File: src/rtl/conv_width_ctrl_if.sv
`default_nettype none
// ============================================================================
//  Module      : conv_width_ctrl_if
//  Description : Signal bundle between the width-converter sequencer and its
//                neighbours (training/config logic and the 8-bit converter).
//                  byte_valid  - one byte presented to the converter
//                  pclk_req    - requested width select (00=32b 01=16b 10=8b)
//                  req_valid   - width-change request valid
//                  req_ready   - sequencer can take a request this cycle
//                  PCLK        - width select driven to the converter
//                  conv_enb    - converter enable
//                  byte_idx    - slot the next accepted byte fills
//                  word_done   - one-cycle pulse, word completed
//                  err_cfg     - one-cycle pulse, illegal width request
//                  byte_drop   - one-cycle pulse, byte seen while disabled
//                  busy        - sequencer not in its normal run state
//                master : the sequencer (conv_width_ctrl)
//                slave  : the surrounding logic
//  Revision    : 1.0 - initial release
// ============================================================================
interface conv_width_ctrl_if;
   logic       byte_valid;
   logic [1:0] pclk_req;
   logic       req_valid;
   logic       req_ready;
   logic [1:0] PCLK;
   logic       conv_enb;
   logic [1:0] byte_idx;
   logic       word_done;
   logic       err_cfg;
   logic       byte_drop;
   logic       busy;

   modport master (
      input  byte_valid, pclk_req, req_valid,
      output req_ready, PCLK, conv_enb, byte_idx,
             word_done, err_cfg, byte_drop, busy
   );

   modport slave (
      output byte_valid, pclk_req, req_valid,
      input  req_ready, PCLK, conv_enb, byte_idx,
             word_done, err_cfg, byte_drop, busy
   );
endinterface
`default_nettype wire

File: src/rtl/conv_width_ctrl.sv
`default_nettype none
// ============================================================================
//  Module      : conv_width_ctrl
//  Description : Sequencer for the 8-bit-to-parallel width converter. Owns
//                the PCLK width select, counts byte slots within a word,
//                flags word completion and applies width-change requests
//                only on a word boundary, then holds the converter disabled
//                for a fixed settle window.
//  Ports       : CLK  - clock, rising edge
//                ENB  - asynchronous active-low reset
//                bus  - conv_width_ctrl_if.master (handshake and status)
//  Parameters  : DEFAULT_PCLK - width select loaded at reset
//                SETTLE_CYC   - cycles spent in SETTLE after a switch (1..15)
//  Revision    : 1.0 - initial release
// ============================================================================
module conv_width_ctrl #(
   parameter logic [1:0]  DEFAULT_PCLK = 2'b10,
   parameter int unsigned SETTLE_CYC   = 2
) (
   input  wire logic            CLK,
   input  wire logic            ENB,
   conv_width_ctrl_if.master    bus
);

   typedef enum logic [2:0] {
      S_INIT   = 3'd0,
      S_RUN    = 3'd1,
      S_DRAIN  = 3'd2,
      S_SWITCH = 3'd3,
      S_SETTLE = 3'd4
   } state_t;

   localparam logic [3:0] c_settle_load = 4'(SETTLE_CYC - 1);
   localparam logic [1:0] c_sel_bad     = 2'b11;

   state_t     r_state;
   logic [1:0] r_pclk;
   logic [1:0] r_pend;
   logic [1:0] r_idx;
   logic [3:0] r_cnt;
   logic       r_word_done;
   logic       r_err_cfg;
   logic       r_byte_drop;

   state_t     w_state;
   logic [1:0] w_pclk;
   logic [1:0] w_pend;
   logic [1:0] w_idx;
   logic [3:0] w_cnt;
   logic       w_word_done;
   logic       w_err_cfg;
   logic       w_byte_drop;

   logic [1:0] w_lim;
   logic       w_enabled;
   logic       w_accept;
   logic       w_closes;

   // Last slot index of a word for the current width (bytes per word - 1).
   always_comb begin
      w_lim = 2'd0;
      case (r_pclk)
         2'b00:   w_lim = 2'd3;
         2'b01:   w_lim = 2'd1;
         default: w_lim = 2'd0;
      endcase
   end

   assign w_enabled = (r_state == S_RUN) || (r_state == S_DRAIN);
   assign w_accept  = w_enabled && bus.byte_valid;
   // The byte accepted this cycle fills the final slot of the word.
   assign w_closes  = w_accept && (r_idx == w_lim);

   always_ff @(posedge CLK or negedge ENB) begin
      if (!ENB) begin
         r_state     <= S_INIT;
         r_pclk      <= DEFAULT_PCLK;
         r_pend      <= DEFAULT_PCLK;
         r_idx       <= 2'd0;
         r_cnt       <= 4'd0;
         r_word_done <= 1'b0;
         r_err_cfg   <= 1'b0;
         r_byte_drop <= 1'b0;
      end else begin
         r_state     <= w_state;
         r_pclk      <= w_pclk;
         r_pend      <= w_pend;
         r_idx       <= w_idx;
         r_cnt       <= w_cnt;
         r_word_done <= w_word_done;
         r_err_cfg   <= w_err_cfg;
         r_byte_drop <= w_byte_drop;
      end
   end

   always_comb begin
      w_state     = r_state;
      w_pclk      = r_pclk;
      w_pend      = r_pend;
      w_idx       = r_idx;
      w_cnt       = r_cnt;
      w_word_done = 1'b0;
      w_err_cfg   = 1'b0;
      w_byte_drop = 1'b0;

      // Byte counting is shared by RUN and DRAIN and happens before any
      // request decision, so a simultaneous byte counts at the old width.
      if (w_accept) begin
         if (w_closes) begin
            w_idx       = 2'd0;
            w_word_done = 1'b1;
         end else begin
            w_idx = r_idx + 2'd1;
         end
      end

      case (r_state)
         S_INIT: begin
            w_byte_drop = bus.byte_valid;
            w_state     = S_RUN;
         end

         S_RUN: begin
            if (bus.req_valid) begin
               if (bus.pclk_req == c_sel_bad) begin
                  w_err_cfg = 1'b1;
               end else if (bus.pclk_req != r_pclk) begin
                  w_pend = bus.pclk_req;
                  // Switch straight away when already on a word boundary,
                  // either idle at slot 0 or closing the word right now.
                  if (w_closes || (r_idx == 2'd0 && !bus.byte_valid)) begin
                     w_state = S_SWITCH;
                  end else begin
                     w_state = S_DRAIN;
                  end
               end
            end
         end

         S_DRAIN: begin
            if (w_closes) begin
               w_state = S_SWITCH;
            end
         end

         S_SWITCH: begin
            w_byte_drop = bus.byte_valid;
            w_pclk      = r_pend;
            w_idx       = 2'd0;
            w_cnt       = c_settle_load;
            w_state     = S_SETTLE;
         end

         S_SETTLE: begin
            w_byte_drop = bus.byte_valid;
            if (r_cnt == 4'd0) begin
               w_state = S_RUN;
            end else begin
               w_cnt = r_cnt - 4'd1;
            end
         end

         default: begin
            w_state = S_INIT;
         end
      endcase
   end

   assign bus.conv_enb  = w_enabled;
   assign bus.req_ready = (r_state == S_RUN);
   assign bus.busy      = (r_state != S_RUN);
   assign bus.PCLK      = r_pclk;
   assign bus.byte_idx  = r_idx;
   assign bus.word_done = r_word_done;
   assign bus.err_cfg   = r_err_cfg;
   assign bus.byte_drop = r_byte_drop;

endmodule
`default_nettype wire
File: src/flat_wrapper.sv
// flat-port wrapper written by rule: the top's interface ports become plain ports
module conv_width_ctrl_flat 
#(
   parameter logic [1:0]  DEFAULT_PCLK = 2'b10,
   parameter int unsigned SETTLE_CYC   = 2
)
  (CLK, ENB, bus_byte_valid, bus_pclk_req, bus_req_valid, bus_req_ready, bus_PCLK, bus_conv_enb, bus_byte_idx, bus_word_done, bus_err_cfg, bus_byte_drop, bus_busy);
  conv_width_ctrl_if bus_i ();
  input  wire logic CLK;
  input  wire logic ENB;
  input wire logic [$bits(bus_i.byte_valid)-1:0] bus_byte_valid;
  input wire logic [$bits(bus_i.pclk_req)-1:0] bus_pclk_req;
  input wire logic [$bits(bus_i.req_valid)-1:0] bus_req_valid;
  output wire logic [$bits(bus_i.req_ready)-1:0] bus_req_ready;
  output wire logic [$bits(bus_i.PCLK)-1:0] bus_PCLK;
  output wire logic [$bits(bus_i.conv_enb)-1:0] bus_conv_enb;
  output wire logic [$bits(bus_i.byte_idx)-1:0] bus_byte_idx;
  output wire logic [$bits(bus_i.word_done)-1:0] bus_word_done;
  output wire logic [$bits(bus_i.err_cfg)-1:0] bus_err_cfg;
  output wire logic [$bits(bus_i.byte_drop)-1:0] bus_byte_drop;
  output wire logic [$bits(bus_i.busy)-1:0] bus_busy;
  assign bus_i.byte_valid = bus_byte_valid;
  assign bus_i.pclk_req = bus_pclk_req;
  assign bus_i.req_valid = bus_req_valid;
  assign bus_req_ready = bus_i.req_ready;
  assign bus_PCLK = bus_i.PCLK;
  assign bus_conv_enb = bus_i.conv_enb;
  assign bus_byte_idx = bus_i.byte_idx;
  assign bus_word_done = bus_i.word_done;
  assign bus_err_cfg = bus_i.err_cfg;
  assign bus_byte_drop = bus_i.byte_drop;
  assign bus_busy = bus_i.busy;
  conv_width_ctrl #(.DEFAULT_PCLK(DEFAULT_PCLK), .SETTLE_CYC(SETTLE_CYC)) u_core (.CLK(CLK), .ENB(ENB), .bus(bus_i));
endmodule
File: config.mk
export PLATFORM = asap7
export DESIGN_NAME = conv_width_ctrl_flat
export DESIGN_NICKNAME = d
export VERILOG_FILES = /design/src/rtl/conv_width_ctrl_if.sv /design/src/rtl/conv_width_ctrl.sv /design/src/flat_wrapper.sv
export SDC_FILE = /design/constraint.sdc
export NUM_CORES = 1
export LEC_CHECK = 0
export ABC_AREA = 1
export CORE_MARGIN = 1.2
export CORE_UTILIZATION = 60
export CORNER = BC
export DETAILED_ROUTE_END_ITERATION = 8
export DONT_BUFFER_PORTS = 1
export PLACE_DENSITY = 0.77
export SLEW_MARGIN = 10
export SYNTH_ARGS = -nofsm -noshare
export SYNTH_HDL_FRONTEND = slang
export SYNTH_SLANG_ARGS = --single-unit
File: constraint.sdc
# times in ps, capacitances in fF
create_clock -name CLK -period 300 [get_ports CLK]
set_clock_uncertainty 15 [all_clocks]
set_input_delay 60 -clock CLK [delete_from_list [all_inputs] [get_ports CLK]]
set_output_delay 60 -clock CLK [all_outputs]
set_load 2 [all_outputs]
==> flow_metrics.env, run 1 <==
export IMPL_ys_types=21
export IMPL_num_nets_final=123
export IMPL_dieArea_um2=50.99
export IMPL_p_leak_nw=7.016
export IMPL_ir_worst_vdd_mv=9.623
export IMPL_start_util_pct=62.54
export IMPL_worst_pin_slew_ps=53.63
export IMPL_synth_seq_cells=16
export IMPL_worstPathRequired_ps=225
export IMPL_outcome="complete, no violations"
export IMPL_core_um2=21.56
export IMPL_cts_path_max_buffers=2
export IMPL_place_congestion=0.4706
export IMPL_yosysSeqAreaShare_pct=44.97
export IMPL_syn_instance_count=96
export IMPL_syn_area_per_cell_um2=0.1405
export IMPL_setup_violations=0
export IMPL_n_antenna_cell=0
export IMPL_synth_cell_area_um2=13.49
export IMPL_max_stage_delay_ps=60
export IMPL_ant_nets=0
export IMPL_drive_gt1_share_pct=20.69
export IMPL_clkLatencyLatePin_ps=33
export IMPL_syn_to_final_growth_pct=15.68
export IMPL_via_count=815
export IMPL_fp_dieW_um=7.141
export IMPL_ys_warn_count=1
export IMPL_io_buffers=0
export IMPL_post_cts_repair_setup_buffers=0
export IMPL_critPathKind="reg2out"
export IMPL_place_hpwl_um=160.6
export IMPL_grt_pass1_vias=807
export IMPL_path_cells="INVx3, NAND2x2, NOR2x2, INVx2, NAND2x1"
export IMPL_wl_per_cell_um=1.333
export IMPL_cts_tree="done"
export IMPL_first_pass_iters=2
export IMPL_grt_usage_pct=5.629
export IMPL_critPathCaptureType="primary output"
export IMPL_worstPathMaxFanout=6
export IMPL_drv_cap=0
export IMPL_hold_violations=0
export IMPL_cts_sinks=16
export IMPL_critical_path_top_delay_family="flip-flops"
export IMPL_holdWs_ps=7.383
export IMPL_timing_final_crit_share_pct=80.07
export IMPL_slew_headroom_pct=83.24
export IMPL_layout_min_cycle_time_ps=240.2
export IMPL_worstPathArrival_ps=165
export IMPL_ios=16
export IMPL_wl_um=200
export IMPL_drt_iter0_drc=23
export IMPL_wirelength_m2_um=71
export IMPL_critPathBufInv=2
export IMPL_slew_viol_final=0
export IMPL_die_y_um=7.141
export IMPL_slowest_stage="DFFASRHQNx1"
export IMPL_wl_m3_um=92
export IMPL_rsz0062_at_grt="no"
export IMPL_htreeDepth=1
export IMPL_fmax_mhz=4163
export IMPL_grt_pass1_wl_um=363
export IMPL_grt_max_degree=17
export IMPL_gr_total_overflow=0
export IMPL_m4_length_um=25
export IMPL_drcViolationCount=0
export IMPL_p_per_area_nw_per_um2=29590
export IMPL_fin_setup_tns_ps=0
export IMPL_critPathLaunchType="flip-flop"
export IMPL_clkTransAtPathRegs_ps=22
export IMPL_fp_row_count=17
export IMPL_hp_class="in2reg"
export IMPL_cts_buffers=3
export IMPL_root_buffer="BUFx2"
export IMPL_via_per_inst=5.433
[layout make-up]
cell class / instances / area [um2]
clock buffer: 4 / 0.3937
fill: 111 / 5.963
inverter: 18 / 0.8311
multi-input combinational: 61 / 6.546
sequential: 16 / 6.065
tap: 34 / 0.9914
tie: 16 / 0.6998
timing repair buffer: 1 / 0.07290
[logic make-up after synthesis]
| logic type | Yosys count | share of synthesized area (%) |
|---|---|---|
| AO/OA/AOI/OAI | 23 | 18.59 |
| XOR/XNOR | 4 | 4.757 |
| buffers and inverters | 18 | 6.162 |
| flip-flops | 16 | 44.97 |
| other | 1 | 0.3243 |
| AND/OR/NAND/NOR | 34 | 25.19 |
[cells in the final DEF, fill, tap and decap left out]
master | netlist | final
OR3x1 | 1 | 1
OAI22x1 | 1 | 1
BUFx2 | 0 | 4
OR2x2 | 1 | 1
AO21x1 | 5 | 5
OA21x2 | 4 | 4
OAI21x1 | 8 | 8
TIEHIx1 | 1 | 16
AND3x1 | 1 | 1
NOR2x2 | 2 | 2
XOR2x2 | 4 | 4
NOR2x1 | 8 | 8
INVx3 | 1 | 1
AND4x1 | 1 | 1
NAND2x1 | 14 | 14
INVx1 | 16 | 16
AND3x4 | 1 | 1
NAND2x2 | 3 | 3
INVx2 | 1 | 1
AND2x2 | 2 | 2
AOI21x1 | 5 | 5
BUFx8 | 0 | 1
DFFASRHQNx1 | 16 | 16
[repair_timing]
| action | 4_1_cts | 5_1_grt |
|---|---|---|
| hold buffers | 1 | 0 |
| hold endpoints to repair | 16 | 0 |
| gates resized for setup | 0 | 0 |
[routing by layer]
layer / vias up / GRT usage [%] / share of wire [%]
M1: 321 / - / -
M2: 444 / 12.31 / 36
M3: 38 / 10.22 / 46
M4: 12 / 3.388 / 13
M5: 0 / 1.952 / 5.0
M6: 0 / 0 / 0
M7: - / 0 / 0
[Yosys cell counts, drive strengths merged]
cell	instances	area, um2
TIEHI	1	0.04374
AND2	2	0.1750
DFFASRHQN	16	6.065
OA21	4	0.4082
OR2	1	0.08748
NAND2	17	1.662
INV	18	0.8311
AND3	2	0.2916
OAI21	8	0.9331
NOR2	10	0.9914
AO21	5	0.4374
OR3	1	0.08748
AND4	1	0.1021
XOR2	4	0.6415
AOI21	5	0.5832
OAI22	1	0.1458
[state kept, by name (all words and copies together) (netlist names)]
| register | cells |
|---|---|
| u_core.bus.PCLK | 2 |
| u_core.bus.byte_drop | 1 |
| u_core.r_pend | 2 |
| u_core.bus.byte_idx | 2 |
| u_core.bus.word_done | 1 |
| u_core.r_state | 3 |
| u_core.r_cnt | 4 |
| u_core.bus.err_cfg | 1 |
[worst paths after layout]
kind | from | end | slack, ps | cells after the start
min in group asynchronous | ENB | u_core.r_cnt[3] | 16 | 1
worst min-delay path | bus_byte_valid | u_core.bus.byte_drop | 7 | 1
worst max-delay path | u_core.r_state[0] | bus_conv_enb | 60 | 5
worst max register to register | u_core.r_state[0] | u_core.bus.byte_idx[0] | 102 | 6
worst min register to register | u_core.r_cnt[3] | u_core.r_cnt[3] | 22 | 1
max in group asynchronous | ENB | u_core.bus.PCLK[1] | 225 | 1
[per-stage QoR]
stage | setup WS (ps) | power (mW) | utilization [%] | cells | cell area (um2)
finish | 59.78 | 0.4616 | 72.35 | 150 | 15.60
global placement | 98.78 | 0.4068 | 70.18 | 145 | 15.13
floorplan | 106.0 | 0.3900 | - | 111 | 14.14
CTS | 58.27 | 0.4648 | 72.35 | 150 | 15.60
detailed placement | 96.17 | 0.4105 | 70.18 | 145 | 15.13
global route | 50.85 | 0.4824 | 72.35 | 150 | 15.60
[power breakdown]
part / total, mW / internal [mW] / switching (mW)
Sequential: 0.156 / 0.117 / 0.0392
Clock: 0.0544 / 0.0285 / 0.0259
Combinational: 0.251 / 0.101 / 0.151
Total: 0.462 / 0.246 / 0.216
Power figures use the tool's default switching activity.
==> run 2: changes to the inputs <==
--- a/config.mk
+++ b/config.mk
@@ -7,11 +7,11 @@
 export LEC_CHECK = 0
 export ABC_AREA = 1
 export CORE_MARGIN = 1.2
-export CORE_UTILIZATION = 60
+export CORE_UTILIZATION = 55
 export CORNER = BC
 export DETAILED_ROUTE_END_ITERATION = 8
 export DONT_BUFFER_PORTS = 1
-export PLACE_DENSITY = 0.77
+export PLACE_DENSITY = 0.75
 export SLEW_MARGIN = 10
 export SYNTH_ARGS = -nofsm -noshare
 export SYNTH_HDL_FRONTEND = slang
==> constraint.sdc (replaced) <==
# times in ps, capacitances in fF
create_clock -name CLK -period 210 [get_ports CLK]
set_clock_uncertainty 15 [all_clocks]
set_input_delay 42 -clock CLK [delete_from_list [all_inputs] [get_ports CLK]]
set_output_delay 42 -clock CLK [all_outputs]
set_load 2 [all_outputs]
==> run 2 against run 1 <==
Die area is 6.0% higher. Combinational power up 61%. Setup slack got worse by 53 ps. Non-clock buffer count is 10 higher. Critical endpoint unchanged. Largest cell class unchanged. Largest power group unchanged. Highest routed layer unchanged.
==> flow_metrics.env, run 2 (synthesis gave the netlist of run 1 again) <==
export IMPL_num_nets_final=133
export IMPL_via_per_inst=5.431
export IMPL_first_pass_iters=2
export IMPL_worstPathArrival_ps=147
export IMPL_syn_to_final_growth_pct=22.17
export IMPL_critPathKind="reg2out"
export IMPL_grt_pass1_vias=835
export IMPL_via_count=869
export IMPL_place_hpwl_um=164.6
export IMPL_fp_row_count=17
export IMPL_drive_gt1_share_pct=27.78
export IMPL_drt_iter0_drc=12
export IMPL_worstPathMaxFanout=4
export IMPL_place_area_um2=15.22
export IMPL_worst_pin_slew_ps=52.95
export IMPL_htreeDepth=1
export IMPL_setup_violations=0
export IMPL_hp_class="in2reg"
export IMPL_hold_violations=0
export IMPL_top_regs="u_core.r_cnt (4), u_core.r_state (3)"
export IMPL_fmax_mhz=4910
export IMPL_timing_final_crit_share_pct=96.97
export IMPL_final_cell_mix="INVx1 (16), DFFASRHQNx1 (16), TIEHIx1 (16)"
export IMPL_wl_um=215
export IMPL_start_util_pct=60.46
export IMPL_cts_buffers=3
export IMPL_dp_cells=146
export IMPL_cts_tree="done"
export IMPL_dieArea_um2=54.04
export IMPL_grt_pass1_wl_um=359
export IMPL_ant_nets=0
export IMPL_fp_dieW_um=7.351
export IMPL_grt_usage_pct=5.436
export IMPL_cts_path_max_buffers=2
export IMPL_nFillCells=134
export IMPL_p_per_area_nw_per_um2=42440
export IMPL_io_buffers=0
export IMPL_die_y_um=7.351
export IMPL_ir_worst_vdd_mv=15.13
export IMPL_drcViolationCount=0
export IMPL_rsz0062_at_grt="yes"
export IMPL_root_buffer="BUFx2"
export IMPL_layout_min_cycle_time_ps=203.6
export IMPL_core_um2=22.31
export IMPL_worstPathRequired_ps=153
export IMPL_ios=16
export IMPL_total_power_uw=699.3
export IMPL_cts_sinks=16
export IMPL_clkLatencyLatePin_ps=32
export IMPL_top_register="u_core.r_cnt"
export IMPL_slew_viol_final=0
export IMPL_critPathLaunchType="flip-flop"
export IMPL_slew_headroom_pct=83.45
export IMPL_wl_per_cell_um=1.344
export IMPL_finalInstanceArea_um2=16.48
export IMPL_grt_max_degree=17
export IMPL_fin_cells=160
export IMPL_outcome="complete, no violations"
export IMPL_drv_cap=0
export IMPL_n_antenna_cell=0
export IMPL_place_congestion=0.4898
export IMPL_clkTransAtPathRegs_ps=21
export IMPL_critPathCaptureType="primary output"
export IMPL_p_leak_nw=7.708
export IMPL_largest_reg_flops=4
export IMPL_gr_total_overflow=0
[run 2: cell types whose count changed in the layout (fill, tap and decap cells not counted), sizes merged]
cell  change
BUF      +10
[run 2: path summary, 6_finish.rpt]
kind	from	cells past startpoint	endpoint	slack, ps
setup / recovery	u_core.r_state[1]	4	bus_conv_enb	6
hold / removal	bus_pclk_req[1]	2	u_core.bus.err_cfg	2
setup reg to reg	u_core.r_state[2]	7	u_core.r_cnt[2]	20
hold reg to reg	u_core.r_cnt[3]	1	u_core.r_cnt[3]	23
max in group asynchronous	ENB	2	u_core.r_pend[1]	141
min in group asynchronous	ENB	2	u_core.bus.byte_idx[0]	9
[run 2: per-stage QoR]
| stage | hold slack [ps] | util, % | worst slack, ps | setup TNS (ps) |
|---|---|---|---|---|
| 4_1_cts | 2.016 | 72.68 | 2.513 | 0 |
| 3_3_place_gp | 5.809 | 68.24 | 22.55 | 0 |
| 6_report | 2.325 | 73.86 | 6.354 | 0 |
| 2_1_floorplan | 1.208 | - | 22.50 | 0 |
| 5_1_grt | 1.667 | 73.86 | -1.439 | -1.439 |
| 3_5_place_dp | 6.132 | 68.24 | 19.63 | 0 |
[run 2: per-layer routing]
layer | track usage [%] | routed length (um)
M7 | 0 | 0
M6 | 0 | 0
M5 | 2.147 | 9
M4 | 2.896 | 25
M3 | 11.05 | 105
M2 | 10.53 | 76
[run 2: where the power goes]
part	switching, mW	total (mW)	internal [mW]
sequential	0.0525	0.219	0.167
combinational	0.232	0.403	0.171
clock	0.0368	0.0775	0.0407
[run 2: timing repair]
action / CTS / global route
setup buffers: 1 / 3
setup endpoints to repair: 1 / 1
hold buffers: 6 / 0
resized for setup: 2 / 0
hold endpoints to repair: 21 / 0
[run 2: area by class of cell]
cell class                 instances  area, um2  area share (%)
tie                               16     0.6998           4.248
clock buffer                       4     0.3937           2.389
tap                               34     0.9914           6.018
inverter                          18     0.8456           5.133
multi-input combinational         61      6.605           40.09
timing repair buffer              11     0.8748           5.310
sequential                        16      6.065           36.81
[run 2: critical path, stage by stage (launching register included)]
cell and delay (ps):
DFFASRHQNx1 52, BUFx3 20, NOR2x1 11, INVx1 15, NAND2x2 15
==> run 3: changes to the inputs <==
--- a/config.mk
+++ b/config.mk
@@ -11,8 +11,9 @@
 export CORNER = BC
 export DETAILED_ROUTE_END_ITERATION = 8
 export DONT_BUFFER_PORTS = 1
+export MAX_ROUTING_LAYER = M5
 export PLACE_DENSITY = 0.75
-export SLEW_MARGIN = 10
+export SLEW_MARGIN = 30
 export SYNTH_ARGS = -nofsm -noshare
 export SYNTH_HDL_FRONTEND = slang
 export SYNTH_SLANG_ARGS = --single-unit
==> run 3 against run 2 <==
Final area stayed put. Register-to-register slack is essentially flat. Count of clock-buffer cells in the layout unchanged. Non-clock buffer count is the same. Global-route usage grew 1.8 points. Sequential share of layout area unchanged. First-iteration DRC count up 140%. Cell count is the same. Flip-flop and latch count did not move. Via count fell by 1.0%. Critical path type unchanged.
==> flow_metrics.env, run 3 (synthesis gave the netlist of run 1 again) <==
export IMPL_gr_total_overflow=0
export IMPL_htreeDepth=1
export IMPL_slew_viol_final=0
export IMPL_clkLatencyLatePin_ps=32
export IMPL_ant_nets=0
export IMPL_layout_min_cycle_time_ps=203.5
export IMPL_place_hpwl_um=165.2
export IMPL_holdWs_ps=3.093
export IMPL_worstPathMaxFanout=4
export IMPL_drv_cap=0
export IMPL_cts_tree="done"
export IMPL_reg2reg_setup_slack_ps=20
export IMPL_hp_class="in2reg"
export IMPL_worstPathRequired_ps=153
export IMPL_p_leak_nw=7.708
export IMPL_setup_violations=0
export IMPL_fp_row_count=17
export IMPL_dieArea_um2=54.04
export IMPL_critPathKind="reg2out"
export IMPL_finalInstanceArea_um2=16.48
export IMPL_grt_pass1_wl_um=364
export IMPL_fp_dieW_um=7.351
export IMPL_core_um2=22.31
export IMPL_finalWorstSetupSlack_ps=6.479
export IMPL_first_pass_iters=2
export IMPL_fmax_mhz=4914
export IMPL_critPathCaptureType="primary output"
export IMPL_cts_path_max_buffers=2
export IMPL_drt_iter0_drc=29
export IMPL_clkTransAtPathRegs_ps=21
export IMPL_num_nets_final=133
export IMPL_hold_violations=0
export IMPL_grt_usage_pct=7.186
export IMPL_post_place_ws_ps=19.80
export IMPL_root_buffer="BUFx2"
export IMPL_ir_worst_vdd_mv=15.62
export IMPL_start_util_pct=60.46
export IMPL_worst_pin_slew_ps=53.27
export IMPL_top_register="u_core.r_cnt"
export IMPL_top_regs="u_core.r_cnt (4), u_core.r_state (3)"
export IMPL_slew_headroom_pct=83.35
export IMPL_place_area_um2=15.22
export IMPL_grt_max_degree=17
export IMPL_critPathLaunchType="flip-flop"
export IMPL_place_congestion=0.4950
export IMPL_outcome="complete, no violations"
export IMPL_largest_reg_flops=4
export IMPL_drive_gt1_share_pct=27.78
export IMPL_wl_per_cell_um=1.381
export IMPL_n_antenna_cell=0
export IMPL_die_y_um=7.351
export IMPL_worstPathArrival_ps=147
export IMPL_drcViolationCount=0
export IMPL_rsz0062_at_grt="yes"
export IMPL_p_per_area_nw_per_um2=42490
export IMPL_m4_length_um=23
export IMPL_cts_sinks=16
export IMPL_io_buffers=0
export IMPL_ios=16
export IMPL_via_count=860
export IMPL_wirelength_m2_um=80
export IMPL_final_cell_mix="INVx1 (16), DFFASRHQNx1 (16), TIEHIx1 (16)"
export IMPL_via_per_inst=5.375
export IMPL_wl_m3_um=108
export IMPL_grt_pass1_vias=841
export IMPL_cts_buffers=3
export IMPL_wl_um=221
export IMPL_syn_to_final_growth_pct=22.17
export IMPL_timing_final_crit_share_pct=96.91
## run 3: final timing paths
kind,start,to,depth (start not counted)
setup reg to reg,u_core.r_state[2],u_core.r_cnt[2],7
setup / recovery,u_core.r_state[1],bus_conv_enb,4
hold reg to reg,u_core.r_cnt[3],u_core.r_cnt[3],1
max in group asynchronous,ENB,u_core.r_pend[1],2
hold / removal,bus_pclk_req[1],u_core.bus.err_cfg,2
min in group asynchronous,ENB,u_core.bus.byte_idx[0],2
## run 3: final cells by class
| cell class | count | area (um2) |
|---|---|---|
| Clock buffer | 4 | 0.3937 |
| Fill cell | 126 | 5.832 |
| Inverter | 18 | 0.8456 |
| Multi-Input combinational cell | 61 | 6.605 |
| Sequential cell | 16 | 6.065 |
| Tap cell | 34 | 0.9914 |
| Tie cell | 16 | 0.6998 |
| Timing Repair Buffer | 11 | 0.8748 |
## run 3: repair_timing
item / 4_1_cts / 5_1_grt
endpoints found under the setup margin: 1 / 1
endpoints found under the hold margin: 21 / 0
setup buffers: 1 / 3
gates resized for setup: 1 / 1
hold buffers: 6 / 0
## run 3: report_power, final
part	internal (mW)	switching [mW]	leakage, nW
Clock	0.0407	0.0368	0.283
Combinational	0.171	0.233	5.65
Sequential	0.167	0.0520	1.78
## run 3: per-layer routing
metal	GRT usage [%]	vias to the layer above	share of wire [%]
M7	-	-	0
M6	-	0	0
M5	2.064	0	3.6
M4	2.494	10	10
M3	11.36	36	49
M2	10.97	473	36
M1	-	341	-
## run 3: metrics by stage
stage / cells / util [%] / power (mW) / TNS, ps
2_1_floorplan: 111 / - / 0.5571 / 0
3_3_place_gp: 146 / 68.24 / 0.5901 / 0
3_5_place_dp: 146 / 68.24 / 0.5943 / 0
4_1_cts: 157 / 72.61 / 0.6864 / 0
5_1_grt: 160 / 73.86 / 0.7286 / -0.3358
6_report: 160 / 73.86 / 0.7001 / 0
## run 3: critical path: stages, from the launching register on
cell         delay [ps]
DFFASRHQNx1          52
BUFx3                20
NOR2x1               12
INVx1                15
NAND2x2              15
